## src/rtl/mem_io_pkg.sv

```systemverilog
// mem_io_pkg: shared state type, default widths and read-latency bounds for the memory/IO arbiter.
package mem_io_pkg;
    localparam int DMEM_AW_DEF = 14;
    localparam int IO_W_DEF    = 24;
    localparam int RD_LAT_MIN  = 1;
    localparam int RD_LAT_MAX  = 3;
    localparam int LAT_W       = $clog2(RD_LAT_MAX + 1);

    typedef enum logic [1:0] {IDLE, RD_WAIT, RD_DONE} state_t;

    // More than one decoded CPU strobe at once is a protocol error
    function automatic logic strobe_conflict(input logic [3:0] s);
        return $countones(s) > 1;
    endfunction
endpackage

```

## src/rtl/mem_io_arbiter_if.sv

```systemverilog
// mem_io_arbiter_if: CPU, loader, data-memory and LED/switch signals shared by the arbiter and its environment.
interface mem_io_arbiter_if
    import mem_io_pkg::*;
#(
    parameter int DMEM_AW = DMEM_AW_DEF,
    parameter int IO_W    = IO_W_DEF
);
    logic               upload_mode;
    logic               cpu_mread, cpu_mwrite, cpu_ioread, cpu_iowrite;
    logic [31:0]        cpu_addr, cpu_wdata, cpu_rdata;
    logic               cpu_stall, bus_err;
    logic               ldr_wen, ldr_ack;
    logic [DMEM_AW-1:0] ldr_addr;
    logic [31:0]        ldr_wdata;
    logic               dmem_en, dmem_we;
    logic [DMEM_AW-1:0] dmem_addr;
    logic [31:0]        dmem_wdata, dmem_rdata;
    logic               led_cs, sw_cs;
    logic [IO_W-1:0]    led_wdata, sw_rdata;

    modport slave (
        input  upload_mode, cpu_mread, cpu_mwrite, cpu_ioread, cpu_iowrite, cpu_addr, cpu_wdata,
               ldr_wen, ldr_addr, ldr_wdata, dmem_rdata, sw_rdata,
        output cpu_rdata, cpu_stall, bus_err, ldr_ack, dmem_en, dmem_we, dmem_addr, dmem_wdata,
               led_cs, led_wdata, sw_cs
    );

    modport master (
        output upload_mode, cpu_mread, cpu_mwrite, cpu_ioread, cpu_iowrite, cpu_addr, cpu_wdata,
               ldr_wen, ldr_addr, ldr_wdata, dmem_rdata, sw_rdata,
        input  cpu_rdata, cpu_stall, bus_err, ldr_ack, dmem_en, dmem_we, dmem_addr, dmem_wdata,
               led_cs, led_wdata, sw_cs
    );
endinterface

```

## src/rtl/mem_lat_counter.sv

```systemverilog
// mem_lat_counter: loadable down-counter timing the BRAM read latency; done flags the capture cycle.
module mem_lat_counter
    import mem_io_pkg::*;
(
    input  logic             clk,
    input  logic             rst_n,
    input  logic             load,
    input  logic             dec,
    input  logic [LAT_W-1:0] load_val,
    output logic             done
);
    logic [LAT_W-1:0] cnt;

    always_ff @(posedge clk or negedge rst_n)
        if (!rst_n) cnt <= '0;
        else if (load) cnt <= load_val;
        else if (dec && cnt != '0) cnt <= cnt - LAT_W'(1);

    assign done = cnt == LAT_W'(1);
endmodule

```

## src/rtl/mem_io_arbiter.sv

```systemverilog
// mem_io_arbiter: shares the data-memory port and LED/switch selects between the CPU and the UART loader,
// stalling the CPU across synchronous BRAM read latency.
module mem_io_arbiter
    import mem_io_pkg::*;
#(
    parameter int DMEM_AW = DMEM_AW_DEF,
    parameter int RD_LAT  = 1,
    parameter int IO_W    = IO_W_DEF
) (
    input logic             clk,
    input logic             rst_n,
    mem_io_arbiter_if.slave bus
);
    state_t             state;
    logic [31:0]        rdata_q;
    logic [IO_W-1:0]    led_q;
    logic [DMEM_AW-1:0] addr_q, cpu_word;
    logic               err_q, ack_q, lat_done;
    logic               idle, in_wait, ldr_go, cpu_sel, conflict;
    logic               do_mr, do_mw, do_ir, do_iw;
    logic               unused_addr_bits;

    assign cpu_word         = bus.cpu_addr[DMEM_AW+1:2];
    assign unused_addr_bits = ^{bus.cpu_addr[31:DMEM_AW+2], bus.cpu_addr[1:0]};

    // Every combinational output is gated by rst_n so reset silences the bus without a clock
    always_comb begin
        idle     = rst_n && state == IDLE;
        in_wait  = rst_n && state == RD_WAIT;
        ldr_go   = idle && bus.upload_mode && bus.ldr_wen;
        cpu_sel  = idle && !bus.upload_mode;
        conflict = strobe_conflict({bus.cpu_mread, bus.cpu_mwrite, bus.cpu_ioread, bus.cpu_iowrite});
        do_mr    = cpu_sel && !conflict && bus.cpu_mread;
        do_mw    = cpu_sel && !conflict && bus.cpu_mwrite;
        do_ir    = cpu_sel && !conflict && bus.cpu_ioread;
        do_iw    = cpu_sel && !conflict && bus.cpu_iowrite;
        bus.dmem_en    = ldr_go || do_mr || do_mw || in_wait;
        bus.dmem_we    = ldr_go || do_mw;
        bus.dmem_addr  = ldr_go ? bus.ldr_addr : (do_mr || do_mw) ? cpu_word : in_wait ? addr_q : '0;
        bus.dmem_wdata = ldr_go ? bus.ldr_wdata : do_mw ? bus.cpu_wdata : '0;
        bus.cpu_stall  = (idle && bus.upload_mode) || do_mr || in_wait;
        bus.cpu_rdata  = do_ir ? 32'(bus.sw_rdata) : rdata_q;
        bus.led_cs     = do_iw;
        bus.sw_cs      = do_ir;
        bus.led_wdata  = led_q;
        bus.bus_err    = err_q;
        bus.ldr_ack    = ack_q;
    end

    always_ff @(posedge clk or negedge rst_n)
        if (!rst_n) begin
            state   <= IDLE;
            rdata_q <= '0;
            led_q   <= '0;
            addr_q  <= '0;
            err_q   <= 1'b0;
            ack_q   <= 1'b0;
        end else begin
            ack_q <= ldr_go;
            err_q <= err_q || (cpu_sel && conflict);
            if (do_iw) led_q <= bus.cpu_wdata[IO_W-1:0];
            if (do_mr) addr_q <= cpu_word;
            if (state == RD_WAIT && lat_done) rdata_q <= bus.dmem_rdata;
            state <= do_mr ? RD_WAIT :
                     (state == RD_WAIT && lat_done) ? RD_DONE :
                     state == RD_DONE ? IDLE : state;
        end

    mem_lat_counter u_lat (
        .clk      (clk),
        .rst_n    (rst_n),
        .load     (do_mr),
        .dec      (state == RD_WAIT),
        .load_val (LAT_W'(RD_LAT)),
        .done     (lat_done)
    );
endmodule

```

## src/flat_wrapper.sv

```systemverilog
// flat-port wrapper written by rule: the top's interface ports become plain ports
module mem_io_arbiter_flat import mem_io_pkg::*;
#(
    parameter int DMEM_AW = DMEM_AW_DEF,
    parameter int RD_LAT  = 1,
    parameter int IO_W    = IO_W_DEF
)
  (clk, rst_n, bus_upload_mode, bus_cpu_mread, bus_cpu_mwrite, bus_cpu_ioread, bus_cpu_iowrite, bus_cpu_addr, bus_cpu_wdata, bus_ldr_wen, bus_ldr_addr, bus_ldr_wdata, bus_dmem_rdata, bus_sw_rdata, bus_cpu_rdata, bus_cpu_stall, bus_bus_err, bus_ldr_ack, bus_dmem_en, bus_dmem_we, bus_dmem_addr, bus_dmem_wdata, bus_led_cs, bus_led_wdata, bus_sw_cs);
  mem_io_arbiter_if #(.DMEM_AW(DMEM_AW), .IO_W(IO_W)) bus_i ();
  input logic clk;
  input logic rst_n;
  input wire logic [$bits(bus_i.upload_mode)-1:0] bus_upload_mode;
  input wire logic [$bits(bus_i.cpu_mread)-1:0] bus_cpu_mread;
  input wire logic [$bits(bus_i.cpu_mwrite)-1:0] bus_cpu_mwrite;
  input wire logic [$bits(bus_i.cpu_ioread)-1:0] bus_cpu_ioread;
  input wire logic [$bits(bus_i.cpu_iowrite)-1:0] bus_cpu_iowrite;
  input wire logic [$bits(bus_i.cpu_addr)-1:0] bus_cpu_addr;
  input wire logic [$bits(bus_i.cpu_wdata)-1:0] bus_cpu_wdata;
  input wire logic [$bits(bus_i.ldr_wen)-1:0] bus_ldr_wen;
  input wire logic [$bits(bus_i.ldr_addr)-1:0] bus_ldr_addr;
  input wire logic [$bits(bus_i.ldr_wdata)-1:0] bus_ldr_wdata;
  input wire logic [$bits(bus_i.dmem_rdata)-1:0] bus_dmem_rdata;
  input wire logic [$bits(bus_i.sw_rdata)-1:0] bus_sw_rdata;
  output wire logic [$bits(bus_i.cpu_rdata)-1:0] bus_cpu_rdata;
  output wire logic [$bits(bus_i.cpu_stall)-1:0] bus_cpu_stall;
  output wire logic [$bits(bus_i.bus_err)-1:0] bus_bus_err;
  output wire logic [$bits(bus_i.ldr_ack)-1:0] bus_ldr_ack;
  output wire logic [$bits(bus_i.dmem_en)-1:0] bus_dmem_en;
  output wire logic [$bits(bus_i.dmem_we)-1:0] bus_dmem_we;
  output wire logic [$bits(bus_i.dmem_addr)-1:0] bus_dmem_addr;
  output wire logic [$bits(bus_i.dmem_wdata)-1:0] bus_dmem_wdata;
  output wire logic [$bits(bus_i.led_cs)-1:0] bus_led_cs;
  output wire logic [$bits(bus_i.led_wdata)-1:0] bus_led_wdata;
  output wire logic [$bits(bus_i.sw_cs)-1:0] bus_sw_cs;
  assign bus_i.upload_mode = bus_upload_mode;
  assign bus_i.cpu_mread = bus_cpu_mread;
  assign bus_i.cpu_mwrite = bus_cpu_mwrite;
  assign bus_i.cpu_ioread = bus_cpu_ioread;
  assign bus_i.cpu_iowrite = bus_cpu_iowrite;
  assign bus_i.cpu_addr = bus_cpu_addr;
  assign bus_i.cpu_wdata = bus_cpu_wdata;
  assign bus_i.ldr_wen = bus_ldr_wen;
  assign bus_i.ldr_addr = bus_ldr_addr;
  assign bus_i.ldr_wdata = bus_ldr_wdata;
  assign bus_i.dmem_rdata = bus_dmem_rdata;
  assign bus_i.sw_rdata = bus_sw_rdata;
  assign bus_cpu_rdata = bus_i.cpu_rdata;
  assign bus_cpu_stall = bus_i.cpu_stall;
  assign bus_bus_err = bus_i.bus_err;
  assign bus_ldr_ack = bus_i.ldr_ack;
  assign bus_dmem_en = bus_i.dmem_en;
  assign bus_dmem_we = bus_i.dmem_we;
  assign bus_dmem_addr = bus_i.dmem_addr;
  assign bus_dmem_wdata = bus_i.dmem_wdata;
  assign bus_led_cs = bus_i.led_cs;
  assign bus_led_wdata = bus_i.led_wdata;
  assign bus_sw_cs = bus_i.sw_cs;
  mem_io_arbiter #(.DMEM_AW(DMEM_AW), .RD_LAT(RD_LAT), .IO_W(IO_W)) u_core (.clk(clk), .rst_n(rst_n), .bus(bus_i));
endmodule
```

## config.mk

```make
export PLATFORM = asap7
export DESIGN_NAME = mem_io_arbiter_flat
export DESIGN_NICKNAME = d
export VERILOG_FILES = /design/src/rtl/mem_io_pkg.sv /design/src/rtl/mem_io_arbiter_if.sv /design/src/rtl/mem_lat_counter.sv /design/src/rtl/mem_io_arbiter.sv /design/src/flat_wrapper.sv
export SDC_FILE = /design/constraint.sdc
export NUM_CORES = 1
export LEC_CHECK = 0
export ABC_AREA = 1
export BUFFER_PORTS_ARGS = -buffer_cell BUFx2_ASAP7_75t_R
export CORE_MARGIN = 1
export CORE_UTILIZATION = 45
export CORNER = TC
export DETAILED_ROUTE_END_ITERATION = 12
export PLACE_DENSITY = 0.74
export SYNTH_ARGS = -nofsm -noshare
export SYNTH_HDL_FRONTEND = slang
export SYNTH_SLANG_ARGS = --single-unit
```

## constraint.sdc

```tcl
# times in ps, capacitances in fF
create_clock -name clk -period 480 [get_ports clk]
set_input_delay 0 -clock clk [delete_from_list [all_inputs] [get_ports clk]]
set_output_delay 0 -clock clk [all_outputs]
set_load 0.5 [all_outputs]
```

==> Word-level counts from Yosys, hierarchy flattened <==
Index checks and enable logic that the tools add are counted.
{ "totals": {"input_bits": 174, "ff_bits": 76} }
{ "classes": {"eq_ne": 3, "reduce_logical": 27, "order_cmp": 1, "n_addsub": 4, "muxes": 11} }
{ "op_table": {"columns": ["cell", "count"], "rows": [
  ["$mux W32", 3],
  ["$mux W14", 3],
  ["$add A32 B32 Y32", 1],
  ["$gt A32 B2 Y1 const B", 1],
  ["$logic_and A1 B1 Y1", 13],
  ["$mux W2", 5],
  ["$logic_or A1 B1 Y1", 8],
  ["$add A1 B1 Y2", 2],
  ["$eq A2 B1 Y1 const B", 2],
  ["$reduce_bool A2 Y1", 2],
  ["$reduce_bool A3 Y1", 1],
  ["$eq A2 B2 Y1 const B", 1],
  ["$logic_not A1 Y1", 2],
  ["$logic_not A2 Y1", 1],
  ["$sub A2 B1 Y2 const B", 1]
]} }

==> Longest topological paths before layout <==
Gate-level depths: netlist of run 1.
{ "logic_depth": {"depth_word": 9, "ltp_mapped": 8, "mapped_depth_nobuf": 6} }

==> Hierarchy <==
Synthesis of run 1 repeated with hierarchy kept, for this count alone.
{ "hier_totals": {"cells_unflattened": 608, "hier_area_um2": 81.415} }
{ "by_module_without_submodules": {"columns": ["module", "area_each_um2", "instances", "cells_each"], "rows": [
  ["mem_io_arbiter", 79.505, 1, 592],
  ["mem_lat_counter", 1.910, 1, 16]
]} }

==> Worst setup path before layout of run 1 <==
Ideal clock, no wire load.
{ "synth_path": {"path_type": "register -> register", "from": "register u_core.state[0]", "to": "register u_core.u_lat.cnt[1]", "path_stages_with_launch": 7, "n_path_buf": 1, "required_time_ps": 454.4, "setup_slack_ps": 202.5, "arrival_time_ps": 251.9, "path_cell_list": "DFFASRHQNx1 -> INVx1 -> NOR3x2 -> INVx1 -> NOR2x2 -> BUFx2 -> AOI21x1"} }
{ "synth_between": {"elab_chain_cells": 6, "word_cells_on_any_way": 9, "classes_between": "eq/ne (1); mux (1); reduce/logical (7)"} }
{ "synth_rtl": {"columns": ["item", "line", "text"], "rows": [
  ["start: declaration", "mem_io_arbiter.sv:14", "state_t state;"],
  ["start signal: assignment", "mem_io_arbiter.sv:64", "state <= do_mr ? RD_WAIT :"],
  ["$logic_not A2 Y1", "mem_io_arbiter.sv:28", "idle = rst_n && state == IDLE;"],
  ["$logic_and A1 B1 Y1", "mem_io_arbiter.sv:28", null],
  ["$logic_and A1 B1 Y1", "mem_io_arbiter.sv:31", "cpu_sel = idle && !bus.upload_mode;"],
  ["$logic_and A1 B1 Y1 (2 in series)", "mem_io_arbiter.sv:33", "do_mr = cpu_sel && !conflict && bus.cpu_mread;"],
  ["$mux W2 / $reduce_bool A2 Y1 (equally long branches)", null, null],
  ["end signal: assignment", "mem_lat_counter.sv:16", "else if (load) cnt <= load_val;"],
  ["end signal: assignment", "mem_lat_counter.sv:17", "else if (dec && cnt != '0) cnt <= cnt - LAT_W'(1);"],
  ["end: declaration", "mem_lat_counter.sv:12", "logic [LAT_W-1:0] cnt;"]
]} }
Several ways; a longest one is shown, not always the timed one.
A chain may end at the register's enable or synchronous reset.

==> Worst setup path after layout of run 1 <==
{ "layout_path": {"from": "register u_core.state[0]", "to": "output bus_dmem_addr[12]"} }
{ "layout_between": {"elab_chain_cells": 8, "word_cells_on_any_way": 14, "classes_between": "eq/ne (1); mux (3); reduce/logical (10)"} }
{ "layout_rtl": {"columns": ["item", "line", "text"], "rows": [
  ["$logic_not A2 Y1", "mem_io_arbiter.sv:28", null],
  ["$logic_and A1 B1 Y1", "mem_io_arbiter.sv:28", null],
  ["$logic_and A1 B1 Y1", "mem_io_arbiter.sv:31", null],
  ["$logic_and A1 B1 Y1", "mem_io_arbiter.sv:33, mem_io_arbiter.sv:34", null],
  ["$logic_and A1 B1 Y1 (on tied branches)", "mem_io_arbiter.sv:33, mem_io_arbiter.sv:34", null],
  ["$logic_or A1 B1 Y1", "mem_io_arbiter.sv:39", "bus.dmem_addr = ldr_go ? bus.ldr_addr : (do_mr || do_mw) ? cpu_word : in_wait ? addr_q : '0;"],
  ["$mux W14", "mem_io_arbiter.sv:39", null],
  ["$mux W14 *", "mem_io_arbiter.sv:39", null],
  ["end: declaration", "flat_wrapper.sv:30", "output wire logic [$bits(bus_i.dmem_addr)-1:0] bus_dmem_addr;"]
]} }
Mark *: on every way between the ends. The rest lies on a longest branch, timed or not.

==> results.yml, run 1 <==
sta:
  worstMarginPinSlew_ps: 182.2
  hold_violations: 0
  setup_slack_ps: 62.78
  finClkSkew_ps: 3.724
  tns_ps: 0
  fmax_mhz: 2397
  layout_min_cycle_time_ps: 417.2
  post-route-period-util_pct: 86.92
  slew_headroom_pct: 43.06
  setup_viol: 0
  rsz0062_at_grt: "false"
  slew_violations: 0
logic_synthesis:
  synthXorXnorAreaFrac_pct: 0
  synth_top_area_share_pct: 36.23
  synth_comb_area_leader: "simple AND/OR/NAND/NOR gates"
  synth-compound-area-share_pct: 23.01
  synth-adder-area-share_pct: 0
  yosys.area_share.simple_pct: 30.14
  synth_top_cells_by_area: "DFFASRHQNx1, NOR2x1, AOI21x1, OAI21x1, INVx1"
  synth_cell_types: 24
  yosys_warnings: 1
  synth_seq_cells: 76
  syn_avg_cell_area_um2: 0.1229
  syn_area_um2: 79.52
  yosysTopAreaCell: "DFFASRHQNx1"
  synth-seq-area-share_pct: 36.23
  netlist_instances: 647
routing:
  drtIter0Drc: 135
  ant_nets: 0
  drc: 0
  dr.pass1.iters: 4
  wl_mm: 2.039
  vias: 7341
  vias_per_cell: 5.660
  avgRoutedWirePerCell_um: 1.572
floorplan:
  dieWidth_um: 15.29
  rows: 48
  die_h_um: 15.29
  die-area_um2: 233.9
  core_um2: 171.5
  ios: 283
  start_util_pct: 46.38
worst_hold_path:
  hold_class: "in2reg"
pwr:
  p_seq_share_pct: 34.1
  vdd_drop_max_v: 0.002770
  p_sw_w: 0.0003875
  p_comb_share_pct: 53.1
  power_density_mw_per_mm2: 8963
  switching_share_pct: 35.77
  pwr-share-clk_pct: 12.8
  p_int_w: 0.0006956
  p_leak_nw: 92.72
worst_setup_path:
  cp-start-kind: "flip-flop"
  path_class: "reg2out"
  endpoint_kind: "output pin"
  cp.arrival_ps: 417
  crit_fanout: 80
  required_ps: 480
placement:
  pre_cts_ws_ps: 136.9
  io_buffers: 264
  place_congestion: 0.5701
  postPlaceCellArea_um2: 102.2
  dpl.hpwl_mm: 1.422
cts:
  cts_resized: 0
  clk_pin_slew_ps: 24
  cts_buffers: 9
  cts.sinks: 76
  clock-root-buffer: "BUFx4"
  h-tree-depth: 3
  clk_latency_ps: 64
  cts_setup_buffers: 0
  cts_tree: "built"
  clockBufferDepth: 2
final_layout:
  drive_gt1_share_pct: 45.46
  n_antenna_cell: 0
  nets: 1370
  fin_area_um2: 120.9
  layout_common_cells: "BUFx2, NOR2x1, INVx1"
  layout_commonest_cell: "BUFx2"
  synthToLayoutAreaGrowth_pct: 51.98
global_routing:
  grtUsageTotal_pct: 10.76
  overflow: 0
  grt_pass1_wl_mm: 3.284
  grt_pass1_vias: 7217
  grt_max_degree: 81
run_status:
  status: "complete, no violations"
run:
  max_cap_violations: 0
## cell usage after synthesis
master       instances
BUFx3               12
AO21x1              37
AND3x1               2
AND2x2              14
AOI22x1              1
NOR2x1             179
INVx1              104
NAND2x1             51
DFFASRHQNx1         76
INVx3                1
BUFx2               19
NAND3x1              1
NOR2x2               5
OA21x2               1
OAI21x1             48
TIEHIx1              1
AOI21x1             79
NAND2x2              2
INVx2                1
NOR3x2               1
NAND3x2              3
BUFx12f              1
OR4x1                1
BUFx6f               7
## worst max-delay path, stage by stage (launching register included)
cell,delay [ps]
DFFASRHQNx1,81
INVx1,37
NOR3x2,40
INVx1,25
NOR2x2,20
BUFx6f,62
AOI21x1,32
OAI21x1,13
BUFx2,21
## power by group through the flow
stage / combinational, W / clock [W] / sequential, W
after floorplan: 0.000345 / 0 / 0.000371
after global placement: 0.000497 / 0 / 0.000374
after detailed placement: 0.000499 / 0 / 0.000376
after CTS: 0.000574 / 0.000141 / 0.000370
after global routing: 0.000610 / 0.000147 / 0.000375
final: 0.000575 / 0.000139 / 0.000369
## stage by stage
step	hold WS (ps)	utilization (%)	power [W]	std cells
global placement	24.62	59.63	0.0008702	1053
CTS	-15.11	70.02	0.001084	1286
floorplan	-21.16	-	0.0007154	722
detailed placement	24.72	59.63	0.0008750	1053
global route	0.09303	70.48	0.001132	1297
finish	2.651	70.48	0.001083	1297
## flip-flops by register name (all words and copies together), names as in the netlist
| name | count |
|---|---|
| u_core.rdata_q | 32 |
| u_core.bus.led_wdata | 24 |
| u_core.addr_q | 14 |
| u_core.state | 2 |
| u_core.u_lat.cnt | 2 |
| u_core.bus.bus_err | 1 |
| u_core.bus.ldr_ack | 1 |
## layout make-up
type,instances,area [um^2]
clock inverter,3,0.2916
timing repair buffer,502,36.97
tap,96,2.799
clock buffer,13,1.706
inverter,106,4.680
multi-input combinational,425,42.27
fill,968,50.61
sequential,76,28.81
tie,76,3.324
## timing repair
item                       CTS  global route
hold endpoints to repair   148            24
setup endpoints to repair    0             0
hold buffers               217            11
## path summary, 6_finish.rpt
| kind | slack (ps) | depth (start not counted) | startpoint | endpoint |
|---|---|---|---|---|
| setup / recovery | 63 | 8 | u_core.state[0] | bus_dmem_addr[12] |
| hold / removal | 3 | 6 | bus_cpu_wdata[18] | u_core.bus.led_wdata[18] |
| setup reg to reg | 123 | 8 | u_core.state[0] | u_core.addr_q[5] |
| hold reg to reg | 68 | 3 | u_core.addr_q[6] | u_core.addr_q[6] |
| max in group asynchronous | 391 | 6 | rst_n | u_core.state[1] |
| min in group asynchronous | 11 | 5 | rst_n | u_core.state[0] |
## cells by family after synthesis
group                  after synthesis
buffers and inverters              145
AO/OA/AOI/OAI                      166
other                                1
flip-flops                          76
AND/OR/NAND/NOR                    259
## metal layers
layer	share of wire, %	GRT usage, %	vias up	wire length (um)
M7	0	0	-	0
M6	0	0	0	0
M5	4.8	3.843	0	98
M4	17	6.910	113	347
M3	45	20.38	499	915
M2	33	22.08	3737	676
M1	-	-	2992	-
No activity file was read; power rests on OpenSTA's default activity.
==> run 2: changes to the inputs <==
--- a/config.mk
+++ b/config.mk
@@ -12,6 +12,7 @@
 export CORNER = TC
 export DETAILED_ROUTE_END_ITERATION = 12
 export PLACE_DENSITY = 0.74
+export RECOVER_POWER = 100
 export SYNTH_ARGS = -nofsm -noshare
 export SYNTH_HDL_FRONTEND = slang
 export SYNTH_SLANG_ARGS = --single-unit
==> run 2 against run 1 <==
Net effect:
- final area is 0.30% lower
- combinational power is essentially flat
- die area stayed put
- maximum frequency decreased by 2.8%
- clock power hardly changed
- global-route usage did not move
- routed wire length hardly changed
- clock skew is essentially flat
- via count is essentially flat
- final cell count is the same
- largest power group unchanged
- highest routed layer unchanged
==> results.yml, run 2 (same netlist as run 1, synthesis figures left out) <==
run_status:
  status: "complete, no violations"
routing:
  dr.pass1.iters: 4
  drtIter0Drc: 130
  vias_per_cell: 5.656
  routed-wl-m3_um: 913
  avgRoutedWirePerCell_um: 1.571
  wl_m4_um: 347
  vias: 7336
  ant_nets: 0
  wl_mm: 2.037
  routed.top_layer: "M5"
  m2_length_um: 677
  drc: 0
sta:
  tns_ps: 0
  hold_violations: 0
  finClkSkew_ps: 3.688
  fmax_mhz: 2329
  slew_headroom_pct: 6.795
  worstMarginPinSlew_ps: 298.3
  post-route-period-util_pct: 89.44
  setup_viol: 0
  slew_violations: 0
  rsz0062_at_grt: "false"
  setup_slack_ps: 50.67
  layout_min_cycle_time_ps: 429.3
pwr:
  p_seq_share_pct: 34.2
  switching_share_pct: 35.70
  p_leak_nw: 92.30
  p_sw_w: 0.0003861
  p_comb_share_pct: 53.0
  power_density_mw_per_mm2: 8976
  vdd_drop_max_v: 0.002734
  p_int_w: 0.0006953
  pwr-share-clk_pct: 12.8
floorplan:
  ios: 283
  rows: 48
  die_h_um: 15.29
  start_util_pct: 46.38
  die-area_um2: 233.9
  dieWidth_um: 15.29
  core_um2: 171.5
cts:
  clk_latency_ps: 64
  clockBufferDepth: 2
  clock-root-buffer: "BUFx4"
  h-tree-depth: 3
  cts.sinks: 76
  cts_tree: "built"
  clk_pin_slew_ps: 24
  cts_resized: 0
  cts_buffers: 9
worst_setup_path:
  required_ps: 480
  critical_path.slowest_cell: "DFFASRHQNx1"
  path_class: "reg2out"
  crit_fanout: 80
  crit_top_cell: "INVx1"
  r2r_cells: 7
  slowest_delay_ps: 79
  r2r_start: "u_core.state[0]"
  crit_family: "buffers and inverters"
  critPathBufInv: 4
  endpoint_kind: "output pin"
  cp.arrival_ps: 429
  path_cells: "INVx1 -> NOR3x1 -> INVx1 -> NOR2x2 -> BUFx6f -> AOI21x1 -> OAI21x1 -> BUFx2"
  cp-start-kind: "flip-flop"
  r2r-end: "u_core.addr_q[5]"
  reg2reg_slack_ps: 98
final_layout:
  layout_commonest_cell: "BUFx2"
  top_register: "u_core.rdata_q"
  drive_gt1_share_pct: 45.30
  n_antenna_cell: 0
  layout_common_cells: "BUFx2, NOR2x1, INVx1"
  fin_area_um2: 120.5
  largest_reg_flops: 32
  nets: 1370
  synthToLayoutAreaGrowth_pct: 51.52
global_routing:
  grtUsageTotal_pct: 10.76
  grt_pass1_vias: 7217
  overflow: 0
  grt_pass1_wl_mm: 3.284
  grt_max_degree: 81
worst_hold_path:
  hold_class: "in2reg"
  min_to: "u_core.bus.led_wdata[18]"
  min-delay-start: "bus_cpu_wdata[18]"
  hold_depth: 6
run:
  max_cap_violations: 0
placement:
  io_buffers: 264
  dpl.hpwl_mm: 1.422
  pre_cts_ws_ps: 136.9
  place_congestion: 0.5701
  postPlaceCellArea_um2: 102.2
==> run 2: cell count changes in the layout (fill, tap and decap cells not counted) <==
cell and change:
NAND3x1 +1, BUFx6f -1, NOR3x1 +1, BUFx3 -2
NAND3x2 -1, NOR3x2 -1, BUFx2 +3
==> run 2: layout make-up <==
cell class	count	area (um^2)
clock inverters	3	0.2916
flip-flops and latches	76	28.81
tie cells	76	3.324
multi-input cells	425	42.01
repair buffers	502	36.87
clock buffers	13	1.706
well taps	96	2.799
fillers	972	50.97
inverters	106	4.680
==> run 2: worst register-to-register path: stages (launching register included) <==
cell         delay [ps]
DFFASRHQNx1          81
INVx1                32
NOR3x1               49
NAND3x1             113
NOR2x1               35
BUFx2                27
NOR2x1                9
BUFx2                18
==> run 2: how the worst max path moves through the flow <==
stage	startpoint	endpoint	cells after the start
after floorplan	u_core.state[0]	u_core.u_lat.cnt[1]	6
after global placement	u_core.state[0]	bus_cpu_rdata[3]	8
after detailed placement	u_core.state[0]	bus_cpu_rdata[2]	8
after CTS	u_core.state[0]	bus_cpu_rdata[2]	8
after global routing	u_core.state[0]	bus_dmem_addr[12]	8
final	u_core.state[0]	bus_dmem_addr[12]	8
==> run 2: power by group through the flow <==
stage	sequential, W	clock [W]	combinational, W
after floorplan	0.000371	0	0.000345
after global placement	0.000374	0	0.000497
after detailed placement	0.000376	0	0.000499
after CTS	0.000370	0.000141	0.000574
after global routing	0.000375	0.000147	0.000608
final	0.000370	0.000139	0.000573
==> run 2: timing repair <==
item / 4_1_cts / 5_1_grt
setup buffers: 0 / 0
hold buffers: 217 / 11
hold endpoints to repair: 148 / 24
==> run 2: per-stage QoR <==
step	utilization [%]	hold slack [ps]	power [W]	std cells
4_1_cts	70.02	-15.11	0.001084	1286
3_5_place_dp	59.63	24.72	0.0008750	1053
6_report	70.27	2.634	0.001082	1297
2_1_floorplan	-	-21.16	0.0007154	722
3_3_place_gp	59.63	24.62	0.0008702	1053
5_1_grt	70.27	0.09303	0.001130	1297
==> run 2: layer usage <==
metal | track usage (%) | up-vias
M5 | 3.843 | 0
M7 | 0 | -
M6 | 0 | 0
M2 | 22.08 | 3728
M1 | - | 2994
M4 | 6.910 | 113
M3 | 20.38 | 501
==> run 3: changes to the inputs <==
--- a/config.mk
+++ b/config.mk
@@ -7,6 +7,7 @@
 export LEC_CHECK = 0
 export ABC_AREA = 1
 export BUFFER_PORTS_ARGS = -buffer_cell BUFx2_ASAP7_75t_R
+export CORE_ASPECT_RATIO = 1.2
 export CORE_MARGIN = 1
 export CORE_UTILIZATION = 45
 export CORNER = TC
==> constraint.sdc (replaced) <==
# times in ps, capacitances in fF
create_clock -name clk -period 440 [get_ports clk]
set_input_delay 0 -clock clk [delete_from_list [all_inputs] [get_ports clk]]
set_output_delay 0 -clock clk [all_outputs]
set_load 0.5 [all_outputs]
==> run 3 against run 2 <==
Net effect:
- the run now ends with slew limit unresolved
- core utilization shrank 0.99 points
- final cell count up 0.31%
- sequential power grew 8.9%
- critical path depth unchanged
- clock power decreased by 7%
- power up 6.8%
- flip-flop and latch count is the same
- first-iteration DRC count down 11%
- combinational power grew 8.9%
- final area down 0.47%
- critical endpoint is now bus_dmem_wdata[26]
==> results.yml, run 3 (same netlist as run 1, synthesis figures left out) <==
run_status:
  status: "finished with violations"
  failed_checks: "slew limit"
worst_setup_path:
  r2r_cells: 7
  cp-start-kind: "flip-flop"
  critPathBufInv: 4
  critical_path.slowest_cell: "DFFASRHQNx1"
  crit_family: "buffers and inverters"
  path_class: "reg2out"
  slowest_delay_ps: 75
  crit_cells: 8
  required_ps: 440
  endpoint_kind: "output pin"
  path_cells: "INVx1 -> NOR3x2 -> INVx1 -> NOR2x2 -> NAND2x2 -> BUFx2 -> OAI21x1 -> BUFx2"
  crit_fanout: 17
  cp.arrival_ps: 418
routing:
  drtIter0Drc: 116
  drc: 0
  vias_per_cell: 5.674
  vias: 7382
  dr.pass1.iters: 4
  avgRoutedWirePerCell_um: 1.568
  ant_nets: 0
  wl_mm: 2.040
final_layout:
  synthToLayoutAreaGrowth_pct: 50.81
  n_antenna_cell: 0
  layout_commonest_cell: "BUFx2"
  top_register: "u_core.rdata_q"
  largest_reg_flops: 32
  fin_area_um2: 119.9
  layout_common_cells: "BUFx2, NOR2x1, INVx1"
  drive_gt1_share_pct: 45.02
  nets: 1364
floorplan:
  dieWidth_um: 14.13
  die-area_um2: 234.1
  rows: 53
  die_h_um: 16.56
  ios: 283
  start_util_pct: 45.94
  core_um2: 173.1
pwr:
  p_int_w: 0.0007337
  switching_share_pct: 36.48
  p_sw_w: 0.0004215
  vdd_drop_max_v: 0.002504
  p_comb_share_pct: 54.0
  pwr-share-clk_pct: 11.2
  power_density_mw_per_mm2: 9634
  p_leak_nw: 91.03
  p_seq_share_pct: 34.9
global_routing:
  grt_max_degree: 81
  grt.m4_usage_pct: 5.569
  grt-busiest-layer: "M2"
  use_m2_pct: 22.42
  grtUsageTotal_pct: 10.80
  overflow: 0
  grt_pass1_wl_mm: 3.348
  m3_usage_pct: 21.19
  grt_pass1_vias: 7269
cts:
  cts_tree: "built"
  cts_buffers: 9
  cts.sinks: 76
  clock-root-buffer: "BUFx4"
  clk_latency_ps: 63
  clockBufferDepth: 2
  clk_pin_slew_ps: 26
  h-tree-depth: 3
placement:
  place_congestion: 0.5695
  dpl.hpwl_mm: 1.413
  postPlaceCellArea_um2: 102.5
  io_buffers: 264
sta:
  slew_violations: 11
  finClkSkew_ps: 3.735
  hold_violations: 0
  rsz0062_at_grt: "false"
  layout_min_cycle_time_ps: 418.0
  slew_headroom_pct: -0.3297
  setup_viol: 0
  worstMarginPinSlew_ps: 321.1
  post-route-period-util_pct: 95.00
  tns_ps: 0
  fmax_mhz: 2392
run:
  max_cap_violations: 0
worst_hold_path:
  hold_depth: 5
  hold_class: "in2reg"
[run 3: changes by cell type in the layout (fill, tap and decap cells not counted), moves of 2 or more]
cell    delta
BUFx6f     -2
INVx3      +2
BUFx2      -5
BUFx10     -2
[run 3: worst reg2reg max path, stage delays in order (launching register included)]
cell         delay, ps
DFFASRHQNx1         75
BUFx2               32
NOR2x1              17
AND3x1              30
BUFx2               94
NOR2x1              54
AO21x1              30
BUFx2               22
[run 3: final timing paths]
kind	start	slack, ps	to
worst max-delay path	u_core.state[0]	22	bus_dmem_wdata[26]
worst min-delay path	bus_dmem_rdata[4]	3	u_core.rdata_q[4]
worst max register to register	u_core.state[0]	84	u_core.rdata_q[24]
worst min register to register	u_core.addr_q[5]	68	u_core.addr_q[5]
max in group asynchronous	rst_n	301	u_core.rdata_q[8]
min in group asynchronous	rst_n	10	u_core.addr_q[0]
[run 3: per-layer routing]
metal / wire length [um] / up-vias
M1: - / 2982
M2: 691 / 3780
M3: 950 / 493
M4: 278 / 127
M5: 119 / 0
M6: 0 / 0
M7: 0 / -
[run 3: power by group through the flow]
stage	Sequential, W	Combinational (W)	Clock (W)
floorplan	0.000405	0.000376	0
global placement	0.000408	0.000541	0
detailed placement	0.000410	0.000544	0
CTS	0.000404	0.000620	0.000131
global route	0.000408	0.000662	0.000137
finish	0.000403	0.000624	0.000129
[run 3: stage by stage]
step | total power, W | util (%) | cells | hold slack [ps] | setup slack [ps]
3_5_place_dp | 0.0009539 | 59.20 | 1063 | -1.508 | 96.50
3_3_place_gp | 0.0009492 | 59.20 | 1063 | -1.630 | 97.63
4_1_cts | 0.001155 | 69.36 | 1298 | -8.217 | 23.53
2_1_floorplan | 0.0007805 | - | 722 | -21.16 | 162.5
6_report | 0.001155 | 69.28 | 1301 | 3.101 | 22.01
5_1_grt | 0.001207 | 69.28 | 1301 | 0.6020 | 5.454
[run 3: what timing repair did]
| action | 4_1_cts | 5_1_grt |
|---|---|---|
| setup buffers | 0 | 2 |
| hold endpoints to repair | 77 | 1 |
| setup endpoints to repair | 0 | 19 |
| resized for setup | 0 | 1 |
| hold buffers | 219 | 1 |
[run 3: final cells by class]
type / instances / area, um^2
clock inverters: 5 / 0.4228
multi-input cells: 425 / 42.01
repair buffers: 496 / 36.41
well taps: 106 / 3.091
clock buffers: 11 / 1.196
inverters: 106 / 4.666
fillers: 932 / 53.17
flip-flops and latches: 76 / 28.81
tie cells: 76 / 3.324
